File: config.mk
export PLATFORM = ihp-sg13g2
export DESIGN_NAME = ram_arb_flat
export DESIGN_NICKNAME = d
export VERILOG_FILES = /design/src/rtl/cpu_pkg.sv /design/src/rtl/ram_arb_if.sv /design/src/rtl/ram_arb_rr_arb2.sv /design/src/rtl/ram_arb.sv /design/src/flat_wrapper.sv
export SDC_FILE = /design/constraint.sdc
export NUM_CORES = 1
export LEC_CHECK = 0
export BUFFER_PORTS_ARGS = -buffer_cell sg13g2_buf_2
export CAP_MARGIN = 30
export CORE_UTILIZATION = 50
export DETAILED_ROUTE_END_ITERATION = 12
export PLACE_DENSITY = 0.81
export SLEW_MARGIN = 10
export SYNTH_ARGS = -nofsm -noshare
export SYNTH_HDL_FRONTEND = slang
export SYNTH_SLANG_ARGS = --single-unit
File: constraint.sdc
create_clock -name clk -period 1.5 [get_ports clk]
set_input_delay 0.45 -clock clk [delete_from_list [all_inputs] [get_ports clk]]
set_output_delay 0.45 -clock clk [all_outputs]
set_load 0.05 [all_outputs]
File: src/rtl/cpu_pkg.sv
// Shared CPU-side definitions: arbiter state encodings, port indices and default bus widths.
package cpu_pkg;

  typedef enum logic [1:0] {
    ARB_IDLE   = 2'd0,
    ARB_ACCESS = 2'd1,
    ARB_RESP   = 2'd2
  } arb_state_e;

  localparam logic PORT_CPU = 1'b0;
  localparam logic PORT_LDR = 1'b1;

  localparam int DEF_ADDR_W = 32;
  localparam int DEF_DATA_W = 32;

  // Access counter width; covers ACC_CYC up to 15.
  localparam int CNT_W = 4;

endpackage

File: src/rtl/ram_arb_if.sv
// Requester and RAM-side bundle of the RAM arbiter.
interface ram_arb_if
  import cpu_pkg::*;
#(
  parameter int ADDR_W = DEF_ADDR_W,
  parameter int DATA_W = DEF_DATA_W
);
  // Handshake: a requester raises mX_req with we/addr/wdata stable and holds them
  // until mX_ack pulses for one cycle; mX_rdata is valid while mX_ack is high.
  logic              m0_req;
  logic              m0_we;
  logic [ADDR_W-1:0] m0_addr;
  logic [DATA_W-1:0] m0_wdata;
  logic [DATA_W-1:0] m0_rdata;
  logic              m0_ack;

  logic              m1_req;
  logic              m1_we;
  logic [ADDR_W-1:0] m1_addr;
  logic [DATA_W-1:0] m1_wdata;
  logic [DATA_W-1:0] m1_rdata;
  logic              m1_ack;

  logic              ram_cs;
  logic              ram_oe;
  logic              ram_we;
  logic [ADDR_W-1:0] ram_addr;
  logic [DATA_W-1:0] ram_wdata;
  logic [DATA_W-1:0] ram_rdata;

  modport slave (
    input  m0_req, m0_we, m0_addr, m0_wdata,
    output m0_rdata, m0_ack,
    input  m1_req, m1_we, m1_addr, m1_wdata,
    output m1_rdata, m1_ack,
    output ram_cs, ram_oe, ram_we, ram_addr, ram_wdata,
    input  ram_rdata
  );

  modport master (
    output m0_req, m0_we, m0_addr, m0_wdata,
    input  m0_rdata, m0_ack,
    output m1_req, m1_we, m1_addr, m1_wdata,
    input  m1_rdata, m1_ack,
    input  ram_cs, ram_oe, ram_we, ram_addr, ram_wdata,
    output ram_rdata
  );

endinterface

File: src/rtl/ram_arb_rr_arb2.sv
// Two-requester round-robin picker: a lone requester wins, a tie goes to the port that was not last.
module rr_arb2
  import cpu_pkg::*;
(
  input  logic [1:0] req,
  input  logic       last,
  output logic       gnt,
  output logic       valid
);

  always_comb begin
    valid = |req;
    gnt   = PORT_CPU;
    case (req)
      2'b10:   gnt = PORT_LDR;
      2'b11:   gnt = ~last;
      default: gnt = PORT_CPU;
    endcase
  end

endmodule

File: src/rtl/ram_arb.sv
// Shares one RAM between the CPU sequencer (port 0) and the loader/debug port (port 1).
// Each access: grant in IDLE, ACC_CYC strobed cycles, then a one-cycle ack in RESP.
module ram_arb
  import cpu_pkg::*;
#(
  parameter int ADDR_W  = DEF_ADDR_W,
  parameter int DATA_W  = DEF_DATA_W,
  parameter int ACC_CYC = 1
) (
  input  logic       clk,
  input  logic       rst,
  ram_arb_if.slave   bus,
  output arb_state_e dbg_state
);

  localparam logic [CNT_W-1:0] CNT_INIT = CNT_W'(ACC_CYC - 1);

  arb_state_e        state_q, state_d;
  logic [CNT_W-1:0]  cnt_q, cnt_d;
  logic              gnt_q, gnt_d;
  logic              last_q, last_d;
  logic              ram_cs_q, ram_cs_d;
  logic              ram_oe_q, ram_oe_d;
  logic              ram_we_q, ram_we_d;
  logic [ADDR_W-1:0] ram_addr_q, ram_addr_d;
  logic [DATA_W-1:0] ram_wdata_q, ram_wdata_d;
  logic [DATA_W-1:0] m0_rdata_q, m0_rdata_d;
  logic [DATA_W-1:0] m1_rdata_q, m1_rdata_d;
  logic              m0_ack_q, m0_ack_d;
  logic              m1_ack_q, m1_ack_d;

  logic pick_gnt;
  logic pick_valid;

  rr_arb2 u_pick (
    .req   ({bus.m1_req, bus.m0_req}),
    .last  (last_q),
    .gnt   (pick_gnt),
    .valid (pick_valid)
  );

  always_comb begin
    state_d     = state_q;
    cnt_d       = cnt_q;
    gnt_d       = gnt_q;
    last_d      = last_q;
    ram_cs_d    = ram_cs_q;
    ram_oe_d    = ram_oe_q;
    ram_we_d    = ram_we_q;
    ram_addr_d  = ram_addr_q;
    ram_wdata_d = ram_wdata_q;
    m0_rdata_d  = m0_rdata_q;
    m1_rdata_d  = m1_rdata_q;
    m0_ack_d    = 1'b0;
    m1_ack_d    = 1'b0;

    case (state_q)
      ARB_IDLE: begin
        ram_cs_d = 1'b0;
        ram_oe_d = 1'b0;
        ram_we_d = 1'b0;
        if (pick_valid) begin
          gnt_d       = pick_gnt;
          ram_addr_d  = (pick_gnt == PORT_LDR) ? bus.m1_addr  : bus.m0_addr;
          ram_wdata_d = (pick_gnt == PORT_LDR) ? bus.m1_wdata : bus.m0_wdata;
          ram_we_d    = (pick_gnt == PORT_LDR) ? bus.m1_we    : bus.m0_we;
          ram_oe_d    = ~ram_we_d;
          ram_cs_d    = 1'b1;
          cnt_d       = CNT_INIT;
          state_d     = ARB_ACCESS;
        end
      end

      ARB_ACCESS: begin
        if (cnt_q == '0) begin
          // RAM data is only guaranteed in the final strobed cycle.
          if (ram_oe_q) begin
            if (gnt_q == PORT_LDR) m1_rdata_d = bus.ram_rdata;
            else                   m0_rdata_d = bus.ram_rdata;
          end
          ram_cs_d = 1'b0;
          ram_oe_d = 1'b0;
          ram_we_d = 1'b0;
          m0_ack_d = (gnt_q == PORT_CPU);
          m1_ack_d = (gnt_q == PORT_LDR);
          state_d  = ARB_RESP;
        end else begin
          cnt_d = cnt_q - 1'b1;
        end
      end

      ARB_RESP: begin
        last_d  = gnt_q;
        state_d = ARB_IDLE;
      end

      default: state_d = ARB_IDLE;
    endcase
  end

  always_ff @(posedge clk) begin
    if (rst) begin
      state_q     <= ARB_IDLE;
      cnt_q       <= '0;
      gnt_q       <= PORT_CPU;
      last_q      <= PORT_LDR;
      ram_cs_q    <= 1'b0;
      ram_oe_q    <= 1'b0;
      ram_we_q    <= 1'b0;
      ram_addr_q  <= '0;
      ram_wdata_q <= '0;
      m0_rdata_q  <= '0;
      m1_rdata_q  <= '0;
      m0_ack_q    <= 1'b0;
      m1_ack_q    <= 1'b0;
    end else begin
      state_q     <= state_d;
      cnt_q       <= cnt_d;
      gnt_q       <= gnt_d;
      last_q      <= last_d;
      ram_cs_q    <= ram_cs_d;
      ram_oe_q    <= ram_oe_d;
      ram_we_q    <= ram_we_d;
      ram_addr_q  <= ram_addr_d;
      ram_wdata_q <= ram_wdata_d;
      m0_rdata_q  <= m0_rdata_d;
      m1_rdata_q  <= m1_rdata_d;
      m0_ack_q    <= m0_ack_d;
      m1_ack_q    <= m1_ack_d;
    end
  end

  assign bus.ram_cs    = ram_cs_q;
  assign bus.ram_oe    = ram_oe_q;
  assign bus.ram_we    = ram_we_q;
  assign bus.ram_addr  = ram_addr_q;
  assign bus.ram_wdata = ram_wdata_q;
  assign bus.m0_rdata  = m0_rdata_q;
  assign bus.m1_rdata  = m1_rdata_q;
  assign bus.m0_ack    = m0_ack_q;
  assign bus.m1_ack    = m1_ack_q;
  assign dbg_state     = state_q;

endmodule

File: src/flat_wrapper.sv
// flat-port wrapper written by rule: the top's interface ports become plain ports
module ram_arb_flat import cpu_pkg::*;
#(
  parameter int ADDR_W  = DEF_ADDR_W,
  parameter int DATA_W  = DEF_DATA_W,
  parameter int ACC_CYC = 1
)
  (clk, rst, dbg_state, bus_m0_req, bus_m0_we, bus_m0_addr, bus_m0_wdata, bus_m0_rdata, bus_m0_ack, bus_m1_req, bus_m1_we, bus_m1_addr, bus_m1_wdata, bus_m1_rdata, bus_m1_ack, bus_ram_cs, bus_ram_oe, bus_ram_we, bus_ram_addr, bus_ram_wdata, bus_ram_rdata);
  ram_arb_if #(.ADDR_W(ADDR_W), .DATA_W(DATA_W)) bus_i ();
  input  logic clk;
  input  logic rst;
  output arb_state_e dbg_state;
  input wire logic [$bits(bus_i.m0_req)-1:0] bus_m0_req;
  input wire logic [$bits(bus_i.m0_we)-1:0] bus_m0_we;
  input wire logic [$bits(bus_i.m0_addr)-1:0] bus_m0_addr;
  input wire logic [$bits(bus_i.m0_wdata)-1:0] bus_m0_wdata;
  output wire logic [$bits(bus_i.m0_rdata)-1:0] bus_m0_rdata;
  output wire logic [$bits(bus_i.m0_ack)-1:0] bus_m0_ack;
  input wire logic [$bits(bus_i.m1_req)-1:0] bus_m1_req;
  input wire logic [$bits(bus_i.m1_we)-1:0] bus_m1_we;
  input wire logic [$bits(bus_i.m1_addr)-1:0] bus_m1_addr;
  input wire logic [$bits(bus_i.m1_wdata)-1:0] bus_m1_wdata;
  output wire logic [$bits(bus_i.m1_rdata)-1:0] bus_m1_rdata;
  output wire logic [$bits(bus_i.m1_ack)-1:0] bus_m1_ack;
  output wire logic [$bits(bus_i.ram_cs)-1:0] bus_ram_cs;
  output wire logic [$bits(bus_i.ram_oe)-1:0] bus_ram_oe;
  output wire logic [$bits(bus_i.ram_we)-1:0] bus_ram_we;
  output wire logic [$bits(bus_i.ram_addr)-1:0] bus_ram_addr;
  output wire logic [$bits(bus_i.ram_wdata)-1:0] bus_ram_wdata;
  input wire logic [$bits(bus_i.ram_rdata)-1:0] bus_ram_rdata;
  assign bus_i.m0_req = bus_m0_req;
  assign bus_i.m0_we = bus_m0_we;
  assign bus_i.m0_addr = bus_m0_addr;
  assign bus_i.m0_wdata = bus_m0_wdata;
  assign bus_m0_rdata = bus_i.m0_rdata;
  assign bus_m0_ack = bus_i.m0_ack;
  assign bus_i.m1_req = bus_m1_req;
  assign bus_i.m1_we = bus_m1_we;
  assign bus_i.m1_addr = bus_m1_addr;
  assign bus_i.m1_wdata = bus_m1_wdata;
  assign bus_m1_rdata = bus_i.m1_rdata;
  assign bus_m1_ack = bus_i.m1_ack;
  assign bus_ram_cs = bus_i.ram_cs;
  assign bus_ram_oe = bus_i.ram_oe;
  assign bus_ram_we = bus_i.ram_we;
  assign bus_ram_addr = bus_i.ram_addr;
  assign bus_ram_wdata = bus_i.ram_wdata;
  assign bus_i.ram_rdata = bus_ram_rdata;
  ram_arb #(.ADDR_W(ADDR_W), .DATA_W(DATA_W), .ACC_CYC(ACC_CYC)) u_core (.clk(clk), .rst(rst), .bus(bus_i), .dbg_state(dbg_state));
endmodule
# Yosys cells after proc, flatten, opt, wreduce, memory -nomap -nowiden
# Index checks and enable logic that the tools add are counted.
word_totals:
  ff_bits: 141
  in_bits: 166
  output_inout_bits: 135
  word_cells: 54
classes:
  add_sub_neg: 1
  n_eq_ne: 7
  n_mux: 17
  bitwise_logic: 5
  n_reduce_logical: 11
ops:
  columns: ["op", "count"]
  rows:
  - ["$mux W32", 2]
  - ["$mux W4", 2]
  - ["$pmux W1 S2", 4]
  - ["$pmux W4 S2", 1]
  - ["$reduce_and A4 Y1", 2]
  - ["$eq A2 B2 Y1 const B", 3]
  - ["$reduce_and A2 Y1", 3]
  - ["$mux W1", 5]
  - ["$not A1 Y1", 5]
  - ["$logic_not A4 Y1", 1]
  - ["$mux W2", 2]
  - ["$ne A2 B1 Y1 const B", 2]
  - ["$pmux W2 S2", 1]
  - ["$sub A4 B1 Y4 const B", 1]
  - ["$reduce_and A3 Y1", 1]
  - ["$reduce_or A3 Y1", 1]
  - ["$eq A2 B1 Y1 const B", 1]
  - ["$logic_not A2 Y1", 1]
  - ["$ne A2 B2 Y1 const B", 1]
  - ["$reduce_bool A2 Y1", 1]
  - ["$reduce_or A2 Y1", 1]

# Logic depth before layout (Yosys ltp)
# Gate-level depths: netlist of the first run.
logic_depth:
  word_depth: 6
  ltp_mapped: 7
  depth_no_buf: 4

# Cells and area by module
# A second synthesis of the first run with hierarchy kept.
unflattened:
  hier_cells: 683
  area_unflattened_um2: 13020.1
modules_own_cells:
  columns: ["mod", "n_inst", "cells_each", "area_per_inst_um2", "seq_area_each_um2"]
  rows:
  - ["ram_arb", 1, 680, 12996.5, 6907.4]
  - ["rr_arb2", 1, 3, 23.6, 0.0]

# Worst setup path before layout of the first run
# OpenSTA, ideal clock, no wires.
synth_path:
  path_kind: "input-to-reg"
  startpoint: "input bus_m1_req"
  endpoint: "register u_core.ram_wdata_q[12] (netlist: u_core.bus.ram_wdata[12])"
  setup_time_ns: 0.124
  t_arrival_ns: 1.192
  required_time_ns: 1.376
  path_slack_ns: 0.183
  stages: 6
  n_path_buf: 2
  path_cell_list: "inv_1 > a21oi_1 > buf_2 > buf_1 > mux2_1 > a21oi_1"
synth_via:
  elab_chain_cells: 3
  elab_cells_between_ends: 6
  classes_between: "eq/ne (2); mux (2); reduce/logical (2)"
synth_lines:
  columns: ["element", "line_no", "source"]
  rows:
  - ["from (decl)", "flat_wrapper.sv:19", "input wire logic [$bits(bus_i.m1_req)-1:0] bus_m1_req;"]
  - ["$eq A2 B2 Y1", "ram_arb_rr_arb2.sv:14", "case (req)"]
  - ["$pmux W1 S2", "ram_arb_rr_arb2.sv:14", null]
  - ["$mux W32", "ram_arb.sv:65", "ram_wdata_d = (pick_gnt == PORT_LDR) ? bus.m1_wdata : bus.m0_wdata;"]
  - ["to (signal assigned)", "ram_arb.sv:125", "ram_wdata_q <= ram_wdata_d;"]
  - ["to (decl)", "ram_arb.sv:26", "logic [DATA_W-1:0] ram_wdata_q, ram_wdata_d;"]
# Several ways; a longest one is shown, not always the timed one.
# A chain may end at the register's enable or synchronous reset.

# Worst setup path after layout of the first run
layout_path:
  startpoint: "register u_core.state_q[0] (netlist: u_core.dbg_state[0])"
  endpoint: "register u_core.m1_rdata_q[29] (netlist: u_core.bus.m1_rdata[29])"
layout_via:
  elab_chain_cells: 2
layout_lines:
  columns: ["element", "line_no", "source"]
  rows:
  - ["from (decl)", "ram_arb.sv:18", "arb_state_e state_q, state_d;"]
  - ["from (signal assigned)", "ram_arb.sv:117", "state_q <= state_d;"]
  - ["$eq A2 B1 Y1", "ram_arb.sv:57", "case (state_q)"]
  - ["$reduce_and A4 Y1 (no line)", null, null]
  - ["to (signal assigned)", "ram_arb.sv:127", "m1_rdata_q <= m1_rdata_d;"]
  - ["to (decl)", "ram_arb.sv:28", "logic [DATA_W-1:0] m1_rdata_q, m1_rdata_d;"]
# No other way between the ends.

==> summary.log, run 1 <==
qor: run_status.status complete, but fails checks
qor: run_status.violated_checks fanout limit
qor: floorplan.rows 42
qor: place.place.port_buffers 300
qor: synthesis.area_share_of_the_largest_cell_type_after_synthesis 52.09%
qor: synthesis.synth.yosys.seq_area_share 52.09%
qor: power_and_ir_drop.total_leakage_power 585.0 nW
qor: job.timing.max_cap.violations 0
qor: timing.drv_fanout 1
qor: timing.timing_hold_violations_final 0
qor: drt.detailroute.wirelength.metal3 12530 um
qor: worst_setup_path.regToRegEndpoint u_core.bus.m1_rdata[29]
qor: timing.setup_viol_count_final 0
qor: worst_setup_path.biggest_fanout_along_the_worst_timing_path 7
qor: place.gp_congestion 0.5898
qor: synthesis.synth_cell_types 27
qor: drt.dr.max_layer_used Metal4
qor: drt.metal2Wirelength 17270 um
qor: hold_path.timing.hold.worst.class in2reg
qor: drt.route.detailed.wl_per_inst 23.37 um
qor: clocking.clock-sinks 141
qor: hold_path.hold_depth 3
qor: clocking.cts_buffers 49
qor: timing.final.period_utilization 87.79%
qor: clocking.clk_pin_slew_worst_paths 0.03 ns
qor: drt.drc_markers 0
qor: timing.clock-skew-final 0.006215 ns
qor: global_route.via_count_of_the_first_global_routing_pass 6658
qor: drt.wl_metal4 659 um
qor: global_route.antenna_found_initial 0
qor: power_and_ir_drop.power-per-cell-area 606.5 nW/um^2
qor: layout.antenna-diode-count 0
qor: global_route.global_route.overflow_total 0
qor: power_and_ir_drop.worst_ir_drop_vdd 0.01109 V
qor: hold_path.min-delay-start bus_ram_rdata[31]
qor: floorplan.core 25760 sq um
qor: floorplan.die_area 39150 sq um
qor: synthesis.synth_top_area_cell sg13g2_dfrbpq_1
qor: clocking.cts-htree-levels 5
qor: synthesis.synth_area_leaders sg13g2_dfrbpq_1, sg13g2_mux2_1, sg13g2_a21oi_2, sg13g2_inv_1, sg13g2_a21oi_1
qor: synthesis.synth-seq-cells 141
qor: worst_setup_path.reg2reg_slack 0.18 ns
qor: timing.tightest_slew 0.3596 ns
qor: floorplan.fp.dieW 197.9 um
qor: timing.fin_setup_tns 0 ns
qor: clocking.cts_hold_repair.buffers 0
qor: worst_setup_path.path_class reg2reg
qor: worst_setup_path.crit_path_end_kind register
qor: clocking.cts_post_setup_buffers_inserted 0
qor: worst_setup_path.crit_required 1.74 ns
qor: drt.drt_first_iter_violations 303
qor: clocking.cts-root-to-sink-buffers 3
qor: drt.wl 30460 um
qor: global_route.grt_start_max_net_pins 17
qor: drt.dr.pass1.iters 4
qor: layout.commonest_cells_after_routing_fill_and_taps_aside sg13g2_buf_2, sg13g2_inv_1, sg13g2_dfrbpq_1, sg13g2_tiehi, sg13g2_a21oi_1
qor: drt.dr_total_vias 6290
qor: layout.area_taken_by_multi_input_logic_gates 4835 sq um
qor: drt.detail-route-antenna-nets 0
qor: synthesis.avgSynthCellArea 17.36 sq um
qor: synthesis.synth_cells 764
qor: floorplan.ios 301
qor: global_route.groute.usage.overall 10.18%
qor: layout.share_of_post_route_cells_with_drive_strength_above_1 38.07%
qor: worst_setup_path.cp_data_arrival_time 1.55 ns
qor: synthesis.yosys_most_used_dff sg13g2_dfrbpq_1
qor: synthesis.syn-cell-area 13260 sq um
qor: layout.area_delta_synth_final 40.81%
qor: floorplan.starting_density_of_the_core 51.49%
qor: timing.period_needed 1.317 ns
qor: timing.report.final.slew_viol_count 0
qor: clocking.clock_latency 0.37 ns
qor: synthesis.yosys_warnings 1
qor: timing.rsz0062_at_grt no
qor: timing.timing.fmax 759.4 MHz
qor: drt.detail_route.vias_per_cell 4.827
qor: clocking.clockRootBuffer sg13g2_buf_8
qor: floorplan.tapCellCount 0
qor: worst_setup_path.timing.rr.start u_core.dbg_state[0]
qor: layout.final_common_cell sg13g2_buf_2
qor: layout.seqCellArea 6907 sq um
qor: place.dp_hpwl 24910 um
qor: worst_setup_path.worst_setup_path_start_kind register
qor: global_route.grt_first_pass_wirelength 45480 um
qor: layout.finish.net_count 1458
qor: timing.maxSlewHeadroom 85.66%
qor: timing.final.hold.worst_slack 0.2594 ns
qor: worst_setup_path.r2r_cells 5
qor: clocking.cts-resized-gates 0
qor: floorplan.fp.dieH 197.9 um
qor: hold_path.worst_hold_path.endpoint u_core.bus.m0_rdata[31]
qor: clocking.cts_tree done
qor: layout.fillCellCount 1186
## cell usage after synthesis, types with 2 or more instances
master,instances
sg13g2_nand4_1,2
sg13g2_a21oi_2,60
sg13g2_buf_4,4
sg13g2_o21ai_1,67
sg13g2_nand2b_1,4
sg13g2_a21oi_1,74
sg13g2_dfrbpq_1,141
sg13g2_nand2_1,71
sg13g2_nor2b_1,3
sg13g2_buf_16,6
sg13g2_nor2_1,12
sg13g2_buf_2,12
sg13g2_buf_8,6
sg13g2_and4_1,2
sg13g2_buf_1,27
sg13g2_nand2_2,60
sg13g2_nor4_1,2
sg13g2_a22oi_1,2
sg13g2_nor3_1,2
sg13g2_inv_1,135
sg13g2_mux2_1,65
sg13g2_nand3_1,2
## sequential cells by signal, summed over array words and instances (netlist names)
signal	count
u_core.last_q	1
u_core.bus.ram_addr	32
u_core.gnt_q	1
u_core.bus.m1_rdata	32
u_core.bus.m0_rdata	32
u_core.bus.ram_oe	1
u_core.bus.m1_ack	1
u_core.bus.ram_wdata	32
u_core.bus.m0_ack	1
u_core.bus.ram_cs	1
u_core.bus.ram_we	1
u_core.cnt_q	4
u_core.dbg_state	2
## through the flow
step | instance area [sq um] | total power [mW] | utilization, % | setup slack (ns) | cells
floorplan | 14280 | 6.331 | - | 0.1834 | 904
global placement | 17100 | 6.812 | 66.38 | 0.1305 | 1241
detailed placement | 17100 | 6.836 | 66.38 | 0.08951 | 1241
CTS | 18670 | 11.37 | 72.50 | 0.1568 | 1303
global route | 18670 | 11.67 | 72.50 | 0.02972 | 1303
finish | 18670 | 11.33 | 72.50 | 0.1832 | 1303
## cell families (layout without fill, tap and decap cells)
family / after synthesis / count (layout) / share of synthesized area (%)
multiplexers: 65 / 65 / 8.893
AND/OR/NAND/NOR: 163 / 163 / 11.10
AO/OA/AOI/OAI: 204 / 204 / 16.47
buffers and inverters: 190 / 589 / 11.40
other: 1 / 141 / 0.05473
flip-flops: 141 / 141 / 52.09
## layer usage
layer	up-vias	global-route usage (%)
Metal5	-	0
Metal4	0	0
Metal3	76	15.31
Metal2	2724	26.61
Metal1	3490	-
## worst max-delay path: stages (launching register included)
cell             delay [ns]
sg13g2_dfrbpq_1        0.23
sg13g2_nor2b_1         0.21
sg13g2_and4_1          0.41
sg13g2_buf_4           0.21
sg13g2_nand2_1         0.06
sg13g2_a21oi_1         0.08
## worst max path at each step
stage,startpoint,to,slack [ns],cells past startpoint
6_report,u_core.dbg_state[0],u_core.bus.m1_rdata[29],0.18,5
5_1_grt,u_core.dbg_state[1],u_core.bus.ram_wdata[28],0.03,6
4_1_cts,u_core.dbg_state[0],u_core.bus.m0_rdata[8],0.16,5
3_5_place_dp,bus_m1_req,u_core.bus.ram_wdata[28],0.09,7
3_3_place_gp,bus_m1_req,u_core.bus.ram_wdata[19],0.13,7
2_1_floorplan,bus_m1_req,u_core.bus.ram_wdata[12],0.18,6
## power breakdown
part / internal (mW) / switching [mW]
logic: 0.477 / 0.864
clock network: 3.18 / 1.34
registers: 5.38 / 0.0840
total: 9.04 / 2.28
## cell type report
class                   instances  area share, %
repair buffers                392          19.27
inverters                     135          3.935
multi-input cells             432          25.89
flip-flops and latches        141          36.99
clock buffers                  49          8.055
tie cells                     141          5.480
clock inverters                13         0.3789
Power figures use the tool's default switching activity.
==> run 2, diff against run 1 <==
Settings changed: CORE_UTILIZATION 50 to 32, PLACE_DENSITY 0.81 to default.
==> summary.log, run 2 (same netlist as run 1, synthesis figures left out) <==
qor: run_status.status complete, but fails checks
qor: run_status.violated_checks fanout limit
qor: layout.commonest_cells_after_routing_fill_and_taps_aside sg13g2_buf_2, sg13g2_inv_1, sg13g2_dfrbpq_1, sg13g2_tiehi, sg13g2_a21oi_1
qor: worst_setup_path.path_class reg2reg
qor: power_and_ir_drop.total_leakage_power 1489 nW [+150%]
qor: floorplan.fp.dieW 238.6 um [+21%]
qor: power_and_ir_drop.worst_ir_drop_vdd 0.01215 V [+9.6%]
qor: clocking.cts_post_setup_buffers_inserted 0 [unchanged]
qor: floorplan.core 40680 sq um [+58%]
qor: clocking.cts_hold_repair.buffers 0 [unchanged]
qor: clocking.clk_pin_slew_worst_paths 0.02 ns [about the same]
qor: floorplan.ios 301 [unchanged]
qor: timing.final.period_utilization 89.15% [+1.4 points]
qor: layout.seqCellArea 6907 sq um [unchanged]
qor: clocking.cts-resized-gates 0 [unchanged]
qor: clocking.clock_latency 0.36 ns [about the same]
qor: layout.area_taken_by_multi_input_logic_gates 4839 sq um [about the same]
qor: timing.setup_viol_count_final 0 [unchanged]
qor: drt.route.detailed.wl_per_inst 24.80 um [+6.1%]
qor: timing.period_needed 1.337 ns [+0.02046 ns]
qor: drt.detail_route.vias_per_cell 4.909 [+1.7%]
qor: floorplan.tapCellCount 0 [unchanged]
qor: global_route.global_route.overflow_total 0 [unchanged]
qor: layout.layout.core_utilization 45.99% [-27 points]
qor: drt.metal2Wirelength 18670 um [+8.1%]
qor: floorplan.rows 53 [+26%]
qor: drt.dr.pass1.iters 4 [unchanged]
qor: floorplan.fp.dieH 238.6 um [+21%]
qor: worst_setup_path.worst_setup_path_start_kind register
qor: global_route.antenna_found_initial 0 [unchanged]
qor: worst_setup_path.critical-path-slowest-cell sg13g2_and4_1
qor: place.place.port_buffers 300 [unchanged]
qor: timing.maxSlewHeadroom 89.49% [+3.8 points]
qor: drt.drt_first_iter_violations 277 [-8.6%]
qor: layout.finish.net_count 1460 [+0.14%]
qor: drt.dr.max_layer_used Metal5
qor: place.gp_congestion 0.5639 [-4.4%]
qor: layout.fillCellCount 2457 [+110%]
qor: timing.final.hold.worst_slack 0.2642 ns [+0.004800 ns]
qor: worst_setup_path.crit_path_end_kind register
qor: power_and_ir_drop.power-per-cell-area 609.4 nW/um^2 [+0.49%]
qor: timing.timing_hold_violations_final 0 [unchanged]
qor: clocking.cts_buffers 49 [unchanged]
qor: layout.antenna-diode-count 0 [unchanged]
qor: drt.wl_metal4 448 um [-32%]
qor: clocking.clock-sinks 141 [unchanged]
qor: layout.final_common_cell sg13g2_buf_2
qor: worst_setup_path.reg2reg_slack 0.16 ns [-0.02 ns]
qor: drt.drc_markers 0 [unchanged]
qor: layout.area_delta_synth_final 41.07%
qor: job.timing.max_cap.violations 0 [unchanged]
qor: floorplan.starting_density_of_the_core 32.60% [-19 points]
qor: timing.clock-skew-final 0.004477 ns [-0.001738 ns]
qor: worst_setup_path.critical_path.max_stage_delay 0.38 ns [-0.03 ns]
qor: clocking.cts-htree-levels 5 [unchanged]
qor: clocking.clockRootBuffer sg13g2_buf_8
qor: worst_setup_path.biggest_fanout_along_the_worst_timing_path 8 [+1]
qor: timing.report.final.slew_viol_count 0 [unchanged]
qor: place.dp_hpwl 26490 um [+6.4%]
qor: timing.drv_fanout 1 [unchanged]
qor: layout.share_of_post_route_cells_with_drive_strength_above_1 38.85% [+0.78 points]
qor: clocking.cts-root-to-sink-buffers 3 [unchanged]
qor: place.place.detailed.instances 1243 [+0.16%]
qor: worst_setup_path.crit_required 1.73 ns [about the same]
qor: global_route.grt_start_max_net_pins 17 [unchanged]
qor: timing.timing.fmax 747.8 MHz [-1.5%]
qor: timing.tightest_slew 0.2634 ns [-0.09617 ns]
qor: drt.detail-route-antenna-nets 0 [unchanged]
qor: clocking.cts_tree done
qor: hold_path.timing.hold.worst.class in2reg
qor: global_route.groute.usage.overall 7.473% [-2.7 points]
qor: floorplan.die_area 56920 sq um [+45%]
qor: worst_setup_path.cp_data_arrival_time 1.57 ns [+0.02 ns]
qor: layout.final-instance-count-excl-fill 1305 [+0.15%]
qor: timing.rsz0062_at_grt no
qor: global_route.via_count_of_the_first_global_routing_pass 6916 [+3.9%]
qor: worst_setup_path.worstPathCellList nor2b_1 > and4_1 > buf_4 > nand2_2 > a21oi_2
qor: drt.detailroute.wirelength.metal3 13250 um [+5.7%]
qor: drt.wl 32370 um [+6.3%]
qor: timing.fin_setup_tns 0 ns [unchanged]
qor: global_route.grt_first_pass_wirelength 48900 um [+7.5%]
qor: drt.dr_total_vias 6406 [+1.8%]
## run 2: changes by cell type in the layout (fill, tap and decap cells not counted), sizes merged
cell / change
buf: +2
## run 2: area by class of cell
type / instances / share of cell area [%]
clock buffer: 49 / 8.040
clock inverter: 13 / 0.3782
timing repair buffer: 394 / 19.40
inverter: 135 / 3.928
multi-input combinational: 432 / 25.87
tie: 141 / 5.470
sequential: 141 / 36.92
## run 2: path summary, 6_finish.rpt
path	startpoint	endpoint	cells past startpoint
setup / recovery	u_core.dbg_state[0]	u_core.bus.m0_rdata[10]	5
hold / removal	bus_ram_rdata[17]	u_core.bus.m0_rdata[17]	3
hold reg to reg	u_core.bus.m0_rdata[13]	u_core.bus.m0_rdata[13]	2
setup reg to reg	u_core.dbg_state[0]	u_core.bus.m0_rdata[10]	5
## run 2: worst max-delay path, delay by kind of cell, from the launching register on
kind | cells | cell delay, ns
buffers and inverters | 1 | 0.22
AND/OR/NAND/NOR | 3 | 0.67
flip-flops | 1 | 0.24
AO/OA/AOI/OAI | 1 | 0.06
## run 2: power by group
group,internal [mW],switching [mW],total (mW)
Clock,3.18,1.39,4.57
Sequential,5.38,0.0877,5.47
Combinational,0.495,0.865,1.36
## run 2: per-stage QoR
stage               total power, mW  worst slack, ns  cell area, sq um
CTS                           11.50          0.09875             18700
global placement              6.854          0.02201             17130
finish                        11.40           0.1627             18710
floorplan                     6.331           0.1834             14280
global route                  11.81          0.03354             18710
detailed placement            6.870         -0.03806             17130
## run 2: metal layers
| metal | global-route usage [%] | up-vias |
|---|---|---|
| Metal5 | 0 | - |
| Metal4 | 0 | 4 |
| Metal3 | 11.22 | 57 |
| Metal2 | 19.58 | 2853 |
| Metal1 | - | 3492 |
==> run 3, diff against run 2 <==
Settings changed: CORE_ASPECT_RATIO from default to 0.7.
==> summary.log, run 3 (same netlist as run 1, synthesis figures left out) <==
qor: worst_setup_path.critical-path-slowest-cell sg13g2_dfrbpq_1
qor: clocking.cts_buffers 49 [unchanged]
qor: floorplan.fp.dieH 205.3 um [-14%]
qor: worst_setup_path.worstPathCellList nor4_2 > buf_1 > nand4_1 > buf_2 > buf_1 > nand2_1 > a21oi_2
qor: layout.commonest_cells_after_routing_fill_and_taps_aside sg13g2_buf_2, sg13g2_inv_1, sg13g2_dfrbpq_1, sg13g2_tiehi, sg13g2_a21oi_1
qor: hold_path.timing.hold.worst.class in2reg
qor: layout.area_taken_by_multi_input_logic_gates 4837 sq um [about the same]
qor: layout.seqCellArea 6907 sq um [unchanged]
qor: drt.drc_markers 0 [unchanged]
qor: global_route.grt_first_pass_wirelength 48460 um [-0.91%]
qor: power_and_ir_drop.power-per-cell-area 609.0 nW/um^2 [about the same]
qor: timing.rsz0062_at_grt no
qor: layout.antenna-diode-count 0 [unchanged]
qor: global_route.antenna_found_initial 0 [unchanged]
qor: worst_setup_path.cp_data_arrival_time 1.58 ns [about the same]
qor: timing.report.final.slew_viol_count 0 [unchanged]
qor: clocking.cts-root-to-sink-buffers 3 [unchanged]
qor: worst_setup_path.worst_setup_path_start_kind register
qor: job.timing.max_cap.violations 0 [unchanged]
qor: run_status.violated_checks fanout limit
qor: global_route.via_count_of_the_first_global_routing_pass 6957 [+0.59%]
qor: clocking.cts_tree done
qor: timing.final.period_utilization 89.96% [+0.81 points]
qor: worst_setup_path.path_class reg2reg
qor: floorplan.fp.dieW 278.3 um [+17%]
qor: floorplan.starting_density_of_the_core 32.83% [+0.23 points]
qor: clocking.clock_latency 0.37 ns [about the same]
qor: timing.tightest_slew 0.2639 ns [+0.0004113 ns]
qor: drt.dr.pass1.iters 6 [+2]
qor: clocking.cts-htree-levels 5 [unchanged]
qor: power_and_ir_drop.worst_ir_drop_vdd 0.02821 V [+130%]
qor: floorplan.tapCellCount 0 [unchanged]
qor: timing.timing_hold_violations_final 0 [unchanged]
qor: drt.route.detailed.wl_per_inst 24.71 um [-0.35%]
qor: layout.area_delta_synth_final 41.41%
qor: timing.maxSlewHeadroom 89.48% [about the same]
qor: global_route.global_route.overflow_total 0 [unchanged]
qor: timing.timing.fmax 741.1 MHz [-0.90%]
qor: worst_setup_path.critical_path.max_stage_delay 0.22 ns [-0.16 ns]
qor: layout.fillCellCount 2467 [+0.41%]
qor: drt.detail_route.vias_per_cell 4.831 [-1.6%]
qor: clocking.clock-sinks 141 [unchanged]
qor: layout.share_of_post_route_cells_with_drive_strength_above_1 38.88% [about the same]
qor: timing.drv_fanout 1 [unchanged]
qor: floorplan.rows 44 [-17%]
qor: worst_setup_path.crit_path_frequent_cell sg13g2_buf_1
qor: place.place.port_buffers 300 [unchanged]
qor: drt.detail-route-antenna-nets 0 [unchanged]
qor: place.gp_congestion 0.5889 [+4.4%]
qor: power_and_ir_drop.power 11.42 mW [+0.17%]
qor: floorplan.core 40400 sq um [-0.69%]
qor: worst_setup_path.crit_required 1.73 ns [about the same]
qor: worst_setup_path.reg2reg_slack 0.15 ns [about the same]
qor: layout.finish.net_count 1459 [-0.068%]
qor: global_route.groute.usage.overall 7.365% [-0.11 points]
qor: timing.fin_setup_tns 0 ns [unchanged]
qor: timing.clock-skew-final 0.006460 ns [+0.001983 ns]
qor: place.dp_hpwl 26490 um [about the same]
qor: worst_setup_path.crit_path_end_kind register
qor: clocking.clockRootBuffer sg13g2_buf_8
qor: drt.wl 32230 um [-0.43%]
qor: power_and_ir_drop.total_leakage_power 1466 nW [-1.5%]
qor: drt.dr_total_vias 6300 [-1.7%]
qor: floorplan.die_area 57140 sq um [+0.40%]
qor: worst_setup_path.biggest_fanout_along_the_worst_timing_path 8 [unchanged]
qor: layout.final_common_cell sg13g2_buf_2
qor: drt.drt_first_iter_violations 169 [-39%]
qor: timing.setup_viol_count_final 0 [unchanged]
qor: global_route.grt_start_max_net_pins 17 [unchanged]
qor: timing.period_needed 1.349 ns [+0.01211 ns]
qor: run_status.status complete, but fails checks
qor: floorplan.ios 301 [unchanged]
qor: clocking.clk_pin_slew_worst_paths 0.03 ns [about the same]
-- run 3: cell types whose count changed in the layout (fill, tap and decap cells not counted) --
cell            delta
sg13g2_nor2b_1     +1
sg13g2_buf_4       -6
sg13g2_nor2b_2     -1
sg13g2_buf_8       +6
sg13g2_buf_1       -1
sg13g2_and4_1      -1
sg13g2_and4_2      +1
-- run 3: layout make-up --
class / count / area share, %
sequential: 141 / 36.83
multi-input combinational: 432 / 25.79
timing repair buffer: 393 / 19.60
clock buffer: 49 / 8.021
tie: 141 / 5.457
inverter: 135 / 3.918
clock inverter: 13 / 0.3773
-- run 3: stage by stage --
| step | std cells | utilization, % | instance area (sq um) | setup slack [ns] | hold WS, ns |
|---|---|---|---|---|---|
| after floorplan | 904 | - | 14280 | 0.1834 | 0.2733 |
| after global placement | 1242 | 42.52 | 17180 | 0.1248 | 0.2887 |
| after detailed placement | 1242 | 42.52 | 17180 | 0.08501 | 0.2908 |
| after CTS | 1304 | 46.42 | 18750 | 0.07467 | 0.2319 |
| after global routing | 1304 | 46.42 | 18750 | 0.001453 | 0.2232 |
| final | 1304 | 46.42 | 18750 | 0.1506 | 0.2591 |
-- run 3: where the power goes --
| part | switching [mW] | internal, mW | total, mW |
|---|---|---|---|
| Combinational | 0.865 | 0.503 | 1.37 |
| Clock | 1.40 | 3.18 | 4.58 |
| Sequential | 0.0891 | 5.38 | 5.47 |
| Total | 2.35 | 9.07 | 11.4 |
-- run 3: layer usage --
metal	vias to the layer above	track usage, %	wire [um]
Metal4	0	0.007587	185
Metal2	2777	17.30	17440
Metal5	-	0	0
Metal3	38	12.58	14600
Metal1	3485	-	-
-- run 3: worst paths after layout --
kind	start	endpoint	cells after the start
max	u_core.cnt_q[0]	u_core.bus.m0_rdata[27]	7
max reg2reg	u_core.cnt_q[0]	u_core.bus.m0_rdata[27]	7
min	bus_ram_rdata[31]	u_core.bus.m0_rdata[31]	3
min reg2reg	u_core.bus.m1_rdata[25]	u_core.bus.m1_rdata[25]	2
-- run 3: worst max-delay path, delay by kind of cell (launching register included) --
| family | cells | cell delay (ns) |
|---|---|---|
| AO/OA/AOI/OAI | 1 | 0.06 |
| flip-flops | 1 | 0.22 |
| buffers and inverters | 3 | 0.51 |
| AND/OR/NAND/NOR | 3 | 0.41 |
-- run 3: timing repair --
item / in CTS / in global routing
endpoints found under the setup margin: 0 / 3
resized for setup: 0 / 1
setup buffers: 0 / 0
hold buffers: 0 / 0
